`src/rtl/load_store_unit.sv`:
```
// rtl/load_store_unit.sv - memory-stage load/store unit
// Splits misaligned and half-word-store accesses into byte beats and extends load data locally.
module load_store_unit #(
  parameter int ADDRESS_WIDTH    = 32,
  parameter int DATA_WIDTH       = 32,
  parameter bit ALLOW_MISALIGNED = 1'b1
) (
  input  logic                     clk,
  input  logic                     rst,
  input  logic                     req_valid,
  output logic                     req_ready,
  input  logic                     req_we,
  input  logic [2:0]               req_funct3,
  input  logic [ADDRESS_WIDTH-1:0] req_addr,
  input  logic [DATA_WIDTH-1:0]    req_wdata,
  output logic                     resp_valid,
  output logic [DATA_WIDTH-1:0]    resp_rdata,
  output logic                     resp_err,
  output logic                     mem_we,
  output logic [1:0]               mem_type,
  output logic [ADDRESS_WIDTH-1:0] mem_addr,
  output logic [DATA_WIDTH-1:0]    mem_wd,
  input  logic [DATA_WIDTH-1:0]    mem_rd
);

  typedef enum logic [1:0] {IDLE, ACCESS, DONE} state_t;

  state_t                   state_q;
  logic                     we_q;
  logic [2:0]               f3_q;
  logic [ADDRESS_WIDTH-1:0] addr_q;
  logic [DATA_WIDTH-1:0]    wdata_q;
  logic [1:0]               beat_q;
  logic [1:0]               last_q;
  logic [DATA_WIDTH-1:0]    asm_q;
  logic                     resp_valid_q;
  logic [DATA_WIDTH-1:0]    resp_rdata_q;
  logic                     resp_err_q;

  logic                     req_illegal;
  logic                     req_misaligned;
  logic [1:0]               req_last;
  logic                     split;
  logic [4:0]               shamt;
  logic [DATA_WIDTH-1:0]    asm_d;
  logic [DATA_WIDTH-1:0]    load_result;

  // Any multi-beat access runs as byte beats; the RAM write path has no half mode.
  always_comb begin
    req_illegal    = req_we ? (req_funct3 > 3'b010)
                            : ((req_funct3[1:0] == 2'b11) || (req_funct3 == 3'b110));
    req_misaligned = ((req_funct3[1:0] == 2'b01) && req_addr[0]) ||
                     ((req_funct3[1:0] == 2'b10) && (req_addr[1:0] != 2'b00));
    req_last = 2'd0;
    if ((req_funct3[1:0] == 2'b10) && req_misaligned)
      req_last = 2'd3;
    else if ((req_funct3[1:0] == 2'b01) && (req_misaligned || req_we))
      req_last = 2'd1;
  end

  assign split = (last_q != 2'd0);
  assign shamt = {beat_q, 3'b000};

  always_comb begin
    asm_d = split ? (asm_q | (DATA_WIDTH'(mem_rd[7:0]) << shamt)) : mem_rd;
    case (f3_q)
      3'b000:  load_result = {{(DATA_WIDTH-8){asm_d[7]}}, asm_d[7:0]};
      3'b100:  load_result = {{(DATA_WIDTH-8){1'b0}}, asm_d[7:0]};
      3'b001:  load_result = {{(DATA_WIDTH-16){asm_d[15]}}, asm_d[15:0]};
      3'b101:  load_result = {{(DATA_WIDTH-16){1'b0}}, asm_d[15:0]};
      default: load_result = asm_d;
    endcase
  end

  always_comb begin
    mem_we   = (state_q == ACCESS) && we_q && !rst;
    mem_type = 2'b00;
    mem_addr = '0;
    mem_wd   = '0;
    if (state_q == ACCESS) begin
      mem_addr = addr_q + ADDRESS_WIDTH'(beat_q);
      mem_wd   = wdata_q >> shamt;
      if (split)
        mem_type = 2'b01;
      else begin
        case (f3_q[1:0])
          2'b00:   mem_type = 2'b01;
          2'b01:   mem_type = 2'b10;
          default: mem_type = 2'b00;
        endcase
      end
    end
  end

  assign req_ready  = (state_q == IDLE) && !rst;
  assign resp_valid = resp_valid_q;
  assign resp_rdata = resp_rdata_q;
  assign resp_err   = resp_err_q;

  always_ff @(posedge clk) begin
    if (rst) begin
      state_q      <= IDLE;
      we_q         <= 1'b0;
      f3_q         <= 3'b000;
      addr_q       <= '0;
      wdata_q      <= '0;
      beat_q       <= 2'd0;
      last_q       <= 2'd0;
      asm_q        <= '0;
      resp_valid_q <= 1'b0;
      resp_rdata_q <= '0;
      resp_err_q   <= 1'b0;
    end else begin
      case (state_q)
        IDLE: begin
          resp_valid_q <= 1'b0;
          resp_rdata_q <= '0;
          resp_err_q   <= 1'b0;
          if (req_valid) begin
            we_q    <= req_we;
            f3_q    <= req_funct3;
            addr_q  <= req_addr;
            wdata_q <= req_wdata;
            beat_q  <= 2'd0;
            last_q  <= req_last;
            asm_q   <= '0;
            if (req_illegal || (req_misaligned && !ALLOW_MISALIGNED)) begin
              state_q      <= DONE;
              resp_valid_q <= 1'b1;
              resp_err_q   <= 1'b1;
            end else begin
              state_q <= ACCESS;
            end
          end
        end
        ACCESS: begin
          beat_q <= beat_q + 2'd1;
          asm_q  <= asm_d;
          if (beat_q == last_q) begin
            state_q      <= DONE;
            resp_valid_q <= 1'b1;
            resp_rdata_q <= we_q ? '0 : load_result;
          end
        end
        default: begin
          state_q      <= IDLE;
          resp_valid_q <= 1'b0;
          resp_rdata_q <= '0;
          resp_err_q   <= 1'b0;
        end
      endcase
    end
  end

endmodule

```
`config.mk`:
```
export PLATFORM = asap7
export DESIGN_NAME = load_store_unit
export DESIGN_NICKNAME = d
export VERILOG_FILES = /design/src/rtl/load_store_unit.sv
export SDC_FILE = /design/constraint.sdc
export NUM_CORES = 1
export LEC_CHECK = 0
export BUFFER_PORTS_ARGS = -buffer_cell BUFx2_ASAP7_75t_R
export CORE_MARGIN = 2.5
export CORE_UTILIZATION = 59
export CORNER = BC
export CTS_CLUSTER_DIAMETER = 25
export CTS_CLUSTER_SIZE = 12
export DETAILED_ROUTE_END_ITERATION = 8
export PLACE_DENSITY_LB_ADDON = 0.1
export SYNTH_ARGS = -nofsm -noshare
export SYNTH_HDL_FRONTEND = slang
export SYNTH_SLANG_ARGS = --single-unit
```
`constraint.sdc`:
```
# times in ps, capacitances in fF
create_clock -name clk -period 790 [get_ports clk]
set_input_delay 158 -clock clk [delete_from_list [all_inputs] [get_ports clk]]
set_output_delay 158 -clock clk [all_outputs]
set_load 2 [all_outputs]
```
==> results of run 1 <==
stage by stage:
stage          cells  utilization, %  worst slack [ps]  power, uW  hold slack, ps
2_1_floorplan    865               -               340        464            34.5
3_3_place_gp    1098            68.0               308        492            35.1
3_5_place_dp    1098            68.0               304        493            35.4
4_1_cts         1130            71.5               237        800            35.7
5_1_grt         1130            71.5               221        818            36.4
6_report        1130            71.5               234        799            35.6
path summary, 6_finish.rpt:
path         cells past startpoint  slack [ps]              to       start
min reg2reg                      1          36        asm_q[3]    asm_q[3]
max reg2reg                      6         448  resp_rdata[15]  state_q[0]
max                              9         234    mem_addr[25]   addr_q[0]
min                              1          36        asm_q[3]    asm_q[3]
cells by family (layout without fill, tap and decap cells):
| group | Yosys count | after routing |
|---|---|---|
| AOI/OAI and AO/OA | 291 | 291 |
| and+or+nand+nor | 247 | 247 |
| buffers and inverters | 177 | 344 |
| DFF | 140 | 140 |
| xor gates and xnor gates | 8 | 8 |
| adders and majority gates | 2 | 2 |
per-layer routing:
layer  GRT usage, %  vias up  wire [um]
M6                0        0          0
M2             19.0     4474        924
M7                0        -          0
M5             4.11        0        202
M3             17.0      657       1200
M1                -     3358          -
M4             6.35      150        444
worst max-delay path: cells and delay by family, from the launching register on:
family        cells  cell delay, ps
fa+ha+maj         1              26
simple gates      6             234
buf+inv           2              26
flops             1              44
cell usage after synthesis (21+ instances only):
cell type  count  area (um2)
AO221x1       24        3.50
AND3x1        43        3.76
OA21x2        50        5.10
DFFHQNx1     140        40.8
OA211x2      111        12.9
AO32x1        21        2.45
INVx1        101        4.42
BUFx2         68        4.96
AO21x1        21        1.84
NAND2x1       92        8.05
NOR2x1        28        2.45
OAI22x1       29        4.23
OR2x2         29        2.54
AND2x2        25        2.19
state kept, by name, indices dropped and copies added, names as in the netlist:
register,count
addr_q,32
asm_q,32
beat_q,2
f3_q,3
last_q,2
resp_err,1
resp_rdata,32
resp_valid,1
state_q,2
wdata_q,32
we_q,1
final cells by class:
cell class | instances | area [um2]
Fill cell | 1045 | 51.0
Clock inverter | 11 | 1.50
Inverter | 103 | 4.64
Tap cell | 98 | 2.86
Multi-Input combinational cell | 548 | 58.2
Sequential cell | 140 | 40.8
Timing Repair Buffer | 209 | 15.3
Clock buffer | 21 | 4.91
power breakdown:
part	internal [uW]	total [uW]	switching (uW)
clock	189	313	124
combinational	84.7	171	86.3
sequential	295	316	21.0
==> qor.yml, run 1 <==
syn_area_um2: 109
crit_chain: "OR2x2 > INVx1 > FAx1 > OR5x1 > OR4x1 > OR5x1 > OR3x1 > AND3x1 > BUFx2"
die_x_um: 18.6
yosys_warnings: 1
cts_tree: "built"
yosysSeqAreaShare_pct: 37.4
routabilityCongestion: 0.567
start_kind: "flip-flop"
outcome: "finished clean"
maxCapViolCount: 0
ys_types: 34
coreArea_um2: 179
arrival_ps: 398
synth_async_sr_flop_share_pct: 0
rsz0062_at_grt: "false"
cts_root_buf: "BUFx4"
hold_buffers: 0
cts-htree-levels: 4
synth_simple_gate_area_share_pct: 20.2
hpwl_um: 2040
hold_viol: 0
drive_above_1_share_pct: 45.5
crit_path_top_delay_cell: "OR4x1"
numCtsBuffers: 17
routed-via-count: 8639
synth_compound_area_share_pct: 31.6
min_path_type: "reg -> reg"
final.min_clock_period_ps: 556
worstSkewPairLatency_ps: 62
portBuffers: 204
finalClockSkew_ps: 3.75
ys_seq_elements: 140
fmax_mhz: 1800
critPathCaptureType: "primary output"
power.leakage_uw: 0.0806
nets: 1123
dpl_cell_area_um2: 122
cpMostUsedCell: "OR5x1"
worst_pin_slew_ps: 265
synth_nets: 969
synth_flop_cell: "DFFHQNx1"
layout_commonest_cell: "BUFx2"
track_usage_pct: 9.40
num_rows: 49
area_delta_synth_final_pct: 17.6
synth_xor_area_share_pct: 1.18
start_util_pct: 60.8
cp.required_ps: 632
grt_pass1_wl_um: 4180
io_pins: 205
die_area_um2: 346
dr.pass1.iters: 4
avgSynthCellArea_um2: 0.126
crit_fanout: 13
routed_via_density: 7.65
cts_sinks: 140
die_h_um: 18.6
drtAntennaViolNets: 0
final_area_um2: 128
diodes: 0
grt_max_degree: 97
synth_comb_area_leader: "compound AO/OA/AOI/OAI gates"
p_per_area_nw_per_um2: 6230
clk_pin_slew_ps: 13
drc: 0
crit_type: "reg -> out"
fin_setup_tns_ps: 0
grt_pass1_vias: 7765
slew_violations: 0
relSlewSlack_pct: 17.3
setup_viol: 0
layout_common_cells: "204 x BUFx2, 140 x DFFHQNx1, 111 x OA211x2, 100 x INVx1, 92 x NAND2x1"
synthAdderAreaFrac_pct: 0.307
cts_setup_buffers: 0
grt_overflow: 0
ir_worst_vdd_uv: 2360
fin_crit_sh_pct: 70.4
cp_slowest_stage_delay_ps: 58
synthCells: 865
clock_path_buffers: 2
drtIter0Drc: 254
wl_per_cell_um: 2.45
ctsResizeCount: 0
wirelength_um: 2770
No activity file was read; power rests on OpenSTA's default activity.
==> run 2, diff against run 1 <==
- CORE_UTILIZATION: 59 -> 55
- clock period: 790 -> 583 ps (I/O delays scaled with it)
==> run 2 against run 1 <==
  * First-iteration DRC count increased by 20%
  * Worst setup slack got worse by 170 ps
  * Critical path depth unchanged
  * Utilization decreased by 5.1 points
  * Clock power increased by 34%
  * Flip-flop and latch count unchanged
  * Cell area about the same
  * Critical endpoint is now mem_addr[26]
  * Largest cell class unchanged
==> qor.yml, run 2 (synthesis gave the netlist of run 1 again) <==
pre_cts_slack_ps: 139
hold_path.startpoint: "asm_q[6]"
min_path_type: "reg -> reg"
slew_violations: 0
relSlewSlack_pct: 38.2
drtIter0Drc: 304
worst_setup_path_startpoint: "addr_q[0]"
reg2reg_from: "state_q[0]"
crit_chain: "OR2x2 > INVx1 > FAx1 > OR5x1 > OR4x1 > OR5x1 > OR3x1 > AOI211x1 > BUFx2"
wirelength_m2_um: 958
worst_pin_slew_ps: 198
path_buf_inv: 2
ir_worst_vdd_uv: 2940
drc: 0
cts_setup_buffers: 0
final.min_clock_period_ps: 515
fmax_mhz: 1940
start_kind: "flip-flop"
worstSkewPairLatency_ps: 61
track_usage_pct: 9.01
hold_buffers: 0
hpwl_um: 2080
cp_slowest_stage_delay_ps: 59
maxCapViolCount: 0
die_area_um2: 364
portBuffers: 204
die_x_um: 19.1
cpMostUsedCell: "OR5x1"
wl_per_cell_um: 2.45
grt_pass1_vias: 7724
fin_crit_sh_pct: 88.3
arrival_ps: 398
fin_setup_tns_ps: 0
combPwrFrac_pct: 21.4
layout_commonest_cell: "BUFx2"
wirelength_um: 2790
layout_common_cells: "207 x BUFx2, 139 x DFFHQNx1, 111 x OA211x2, 100 x INVx1, 92 x NAND2x1"
grt_max_degree: 73
routabilityCongestion: 0.567
cts_tree: "built"
area_delta_synth_final_pct: 17.7
cts-htree-levels: 4
final_area_um2: 128
ctsResizeCount: 0
cts_sinks: 140
io_pins: 205
clk_pin_slew_ps: 12
layout_setup_ws_ps: 68.5
routed_via_density: 7.56
p_sw_uw: 307
drive_above_1_share_pct: 45.7
hold_viol: 0
dr.max_layer_used: "M5"
cp.required_ps: 466
routed-via-count: 8589
critPathCaptureType: "primary output"
crit_type: "reg -> out"
m4RoutedLength_um: 404
wl_m3_um: 1220
coreArea_um2: 193
nets: 1125
diodes: 0
cp_top_family: "simple AND/OR/NAND/NOR gates"
cellInternalPower_uw: 770
dr.pass1.iters: 4
outcome: "finished clean"
cts_root_buf: "BUFx4"
p_seq_share_pct: 39.7
grt_overflow: 0
p_per_area_nw_per_um2: 8390
crit_fanout: 13
p_clk_share_pct: 38.9
dpl_cell_area_um2: 122
switching_share_pct: 28.5
clock_path_buffers: 2
finalClockSkew_ps: 3.32
num_rows: 51
start_util_pct: 56.4
grt_pass1_wl_um: 4210
power.leakage_uw: 0.0807
setup_viol: 0
crit_path_top_delay_cell: "OR4x1"
drtAntennaViolNets: 0
die_h_um: 19.1
rsz0062_at_grt: "false"
numCtsBuffers: 17
run 2: changes by cell type in the layout (fill, tap and decap cells not counted), sizes merged:
cell     delta
BUF         +5
CKINVDC     -1
INV         -2
run 2: final cells by class:
class / count / area, um2
well taps: 102 / 2.97
fillers: 1111 / 65.0
inverters: 103 / 4.64
clock inverters: 8 / 0.991
clock buffers: 24 / 5.13
flip-flops and latches: 140 / 40.8
multi-input cells: 548 / 58.2
repair buffers: 211 / 15.5
run 2: final timing paths:
kind                     to  slack [ps]  depth (start not counted)
max            mem_addr[26]          68                          9
min                asm_q[6]          36                          1
max reg2reg  resp_rdata[15]         239                          6
min reg2reg        asm_q[6]          36                          1
run 2: through the flow:
| step | hold WS, ps | power, uW | util, % | cells |
|---|---|---|---|---|
| final | 35.7 | 1080 | 66.4 | 1136 |
| after global routing | 35.9 | 1100 | 66.4 | 1136 |
| after CTS | 35.7 | 1080 | 66.4 | 1136 |
| after detailed placement | 35.5 | 668 | 63.2 | 1104 |
| after global placement | 35.1 | 667 | 63.2 | 1104 |
| after floorplan | 34.5 | 629 | - | 865 |
run 2: power by group through the flow:
stage | combinational [uW] | sequential (uW) | clock, uW
2_1_floorplan | 198 | 431 | 0
3_3_place_gp | 229 | 438 | 0
3_5_place_dp | 230 | 438 | 0
4_1_cts | 231 | 428 | 421
5_1_grt | 241 | 429 | 432
6_report | 231 | 427 | 419
run 2: per-layer routing:
layer  vias up  global-route usage (%)
M1        3362                       -
M2        4514                    18.1
M3         577                    16.4
M4         136                    5.72
M5           0                    4.29
M6           0                       0
M7           -                       0
run 2: worst register-to-register path, delay by kind of cell, from the launching register on:
family          cells  stage delay [ps]
buf+inv             2               65
simple gates        3              183
flops               1               54
compound gates      1               39
==> run 3, diff against run 2 <==
- REMOVE_ABC_BUFFERS: unset -> 1
==> run 3 against run 2 <==
  * Clock power is essentially flat
  * Worst setup slack gained 0.74 ps
  * Sequential power is essentially flat
  * Register-to-register slack better by 12 ps
==> qor.yml, run 3 (synthesis gave the netlist of run 1 again) <==
hold_path.startpoint: "asm_q[2]"
layout_commonest_cell: "BUFx2"
cts_setup_buffers: 0
grt_overflow: 0
grt_pass1_wl_um: 4110
layout_common_cells: "204 x BUFx2, 140 x DFFHQNx1, 111 x OA211x2, 100 x INVx1, 92 x NAND2x1"
relSlewSlack_pct: 38.2
cts_root_buf: "BUFx4"
ir_worst_vdd_uv: 2730
dr.pass1.iters: 4
final.min_clock_period_ps: 514
clock_path_buffers: 2
die_h_um: 19.1
track_usage_pct: 8.77
totalPowerFinal_uw: 1070
drive_above_1_share_pct: 45.6
worstSkewPairLatency_ps: 62
wl_m3_um: 1170
start_util_pct: 56.4
worst_pin_slew_ps: 198
cp_slowest_stage_delay_ps: 58
wirelength_um: 2720
slew_violations: 0
cpMostUsedCell: "OR5x1"
coreArea_um2: 193
m4RoutedLength_um: 388
clk_pin_slew_ps: 12
die_area_um2: 364
outcome: "finished clean"
hold_buffers: 0
critPathCaptureType: "primary output"
crit_fanout: 13
hold_viol: 0
fill_cells: 1083
nets: 1124
grt_max_degree: 73
fin_crit_sh_pct: 88.1
routed-via-count: 8520
crit_path_top_delay_cell: "OR4x1"
drc: 0
min_path_type: "reg -> reg"
cts_sinks: 140
power.leakage_uw: 0.0806
finalClockSkew_ps: 3.25
start_kind: "flip-flop"
fin_setup_tns_ps: 0
cts_tree: "built"
hpwl_um: 2000
crit_type: "reg -> out"
area_delta_synth_final_pct: 17.9
setup_viol: 0
num_rows: 51
grt_pass1_vias: 7688
reg2reg_from: "state_q[0]"
routed_via_density: 7.51
ctsResizeCount: 0
timing.rr.end: "resp_rdata[15]"
io_pins: 205
drtAntennaViolNets: 0
wl_per_cell_um: 2.40
wirelength_m2_um: 960
routabilityCongestion: 0.553
worstHoldPathCells: 1
maxCapViolCount: 0
cp.required_ps: 466
crit_chain: "OR2x2 > INVx1 > FAx1 > OR5x1 > OR4x1 > OR5x1 > OR3x1 > AND3x1 > BUFx2"
rrSetupSlack_ps: 252
min_to: "asm_q[2]"
diodes: 0
rsz0062_at_grt: "false"
drtIter0Drc: 185
rr_worst_depth: 6
numCtsBuffers: 17
arrival_ps: 397
fmax_mhz: 1950
cts-htree-levels: 4
portBuffers: 204
die_x_um: 19.1
p_per_area_nw_per_um2: 8350
==> run 3: changes by cell type in the layout (fill, tap and decap cells not counted) <==
cell and change:
BUFx2 -3, INVx6 +1, BUFx12 -1, DFFHQNx1 +1, DFFHQNx2 -1, INVx5 -2
INVx3 +2, CKINVDCx6p67 +1, BUFx4f +1, CKINVDCx5p33 +1, BUFx3 -1
==> run 3: worst max-delay path by stage <==
stage / startpoint / to / slack [ps] / cells past startpoint
final: addr_q[0] / mem_addr[25] / 69 / 9
after global routing: addr_q[0] / mem_addr[25] / 59 / 9
after CTS: addr_q[0] / mem_addr[25] / 70 / 9
after detailed placement: addr_q[0] / mem_addr[25] / 138 / 9
after global placement: addr_q[0] / mem_addr[25] / 140 / 9
after floorplan: beat_q[1] / mem_addr[25] / 50 / 7
==> run 3: metrics by stage <==
stage               hold WS (ps)  cell area, um2  util [%]  setup WS [ps]  instances
global placement            35.0             122      63.2            140       1103
detailed placement          35.5             122      63.2            138       1103
finish                      35.6             129      66.5           69.2       1135
floorplan                   34.5             104         -           49.5        791
CTS                         35.7             129      66.5           70.5       1135
global route                36.0             129      66.5           58.6       1135
==> run 3: layout make-up <==
| cell class | count | area (um2) | area share (%) |
|---|---|---|---|
| Tap cell | 102 | 2.97 | 2.31 |
| Timing Repair Buffer | 210 | 15.5 | 12.0 |
| Multi-Input combinational cell | 548 | 58.2 | 45.3 |
| Clock inverter | 11 | 1.72 | 1.34 |
| Clock buffer | 21 | 4.80 | 3.73 |
| Inverter | 103 | 4.64 | 3.60 |
| Sequential cell | 140 | 40.8 | 31.7 |
==> run 3: report_power, final <==
part / switching, uW / internal [uW] / leakage, uW / total (uW)
combinational: 116 / 113 / 0.0523 / 230
clock: 169 / 248 / 0.00552 / 417
sequential: 28.0 / 399 / 0.0228 / 427
total: 313 / 761 / 0.0806 / 1070
==> run 3: per-layer routing <==
metal	vias to the layer above	share of wire, %	GRT usage (%)
M1	3360	-	-
M2	4470	35	17.6
M3	547	43	15.9
M4	141	14	5.64
M5	2	7.6	4.23
M6	0	0	0
M7	-	0	0
==> run 3: critical path, delay by kind of cell, from the launching register on <==
family        cells  cell delay [ps]
fa+ha+maj         1               28
buf+inv           2               26
flops             1               44
simple gates      6              233
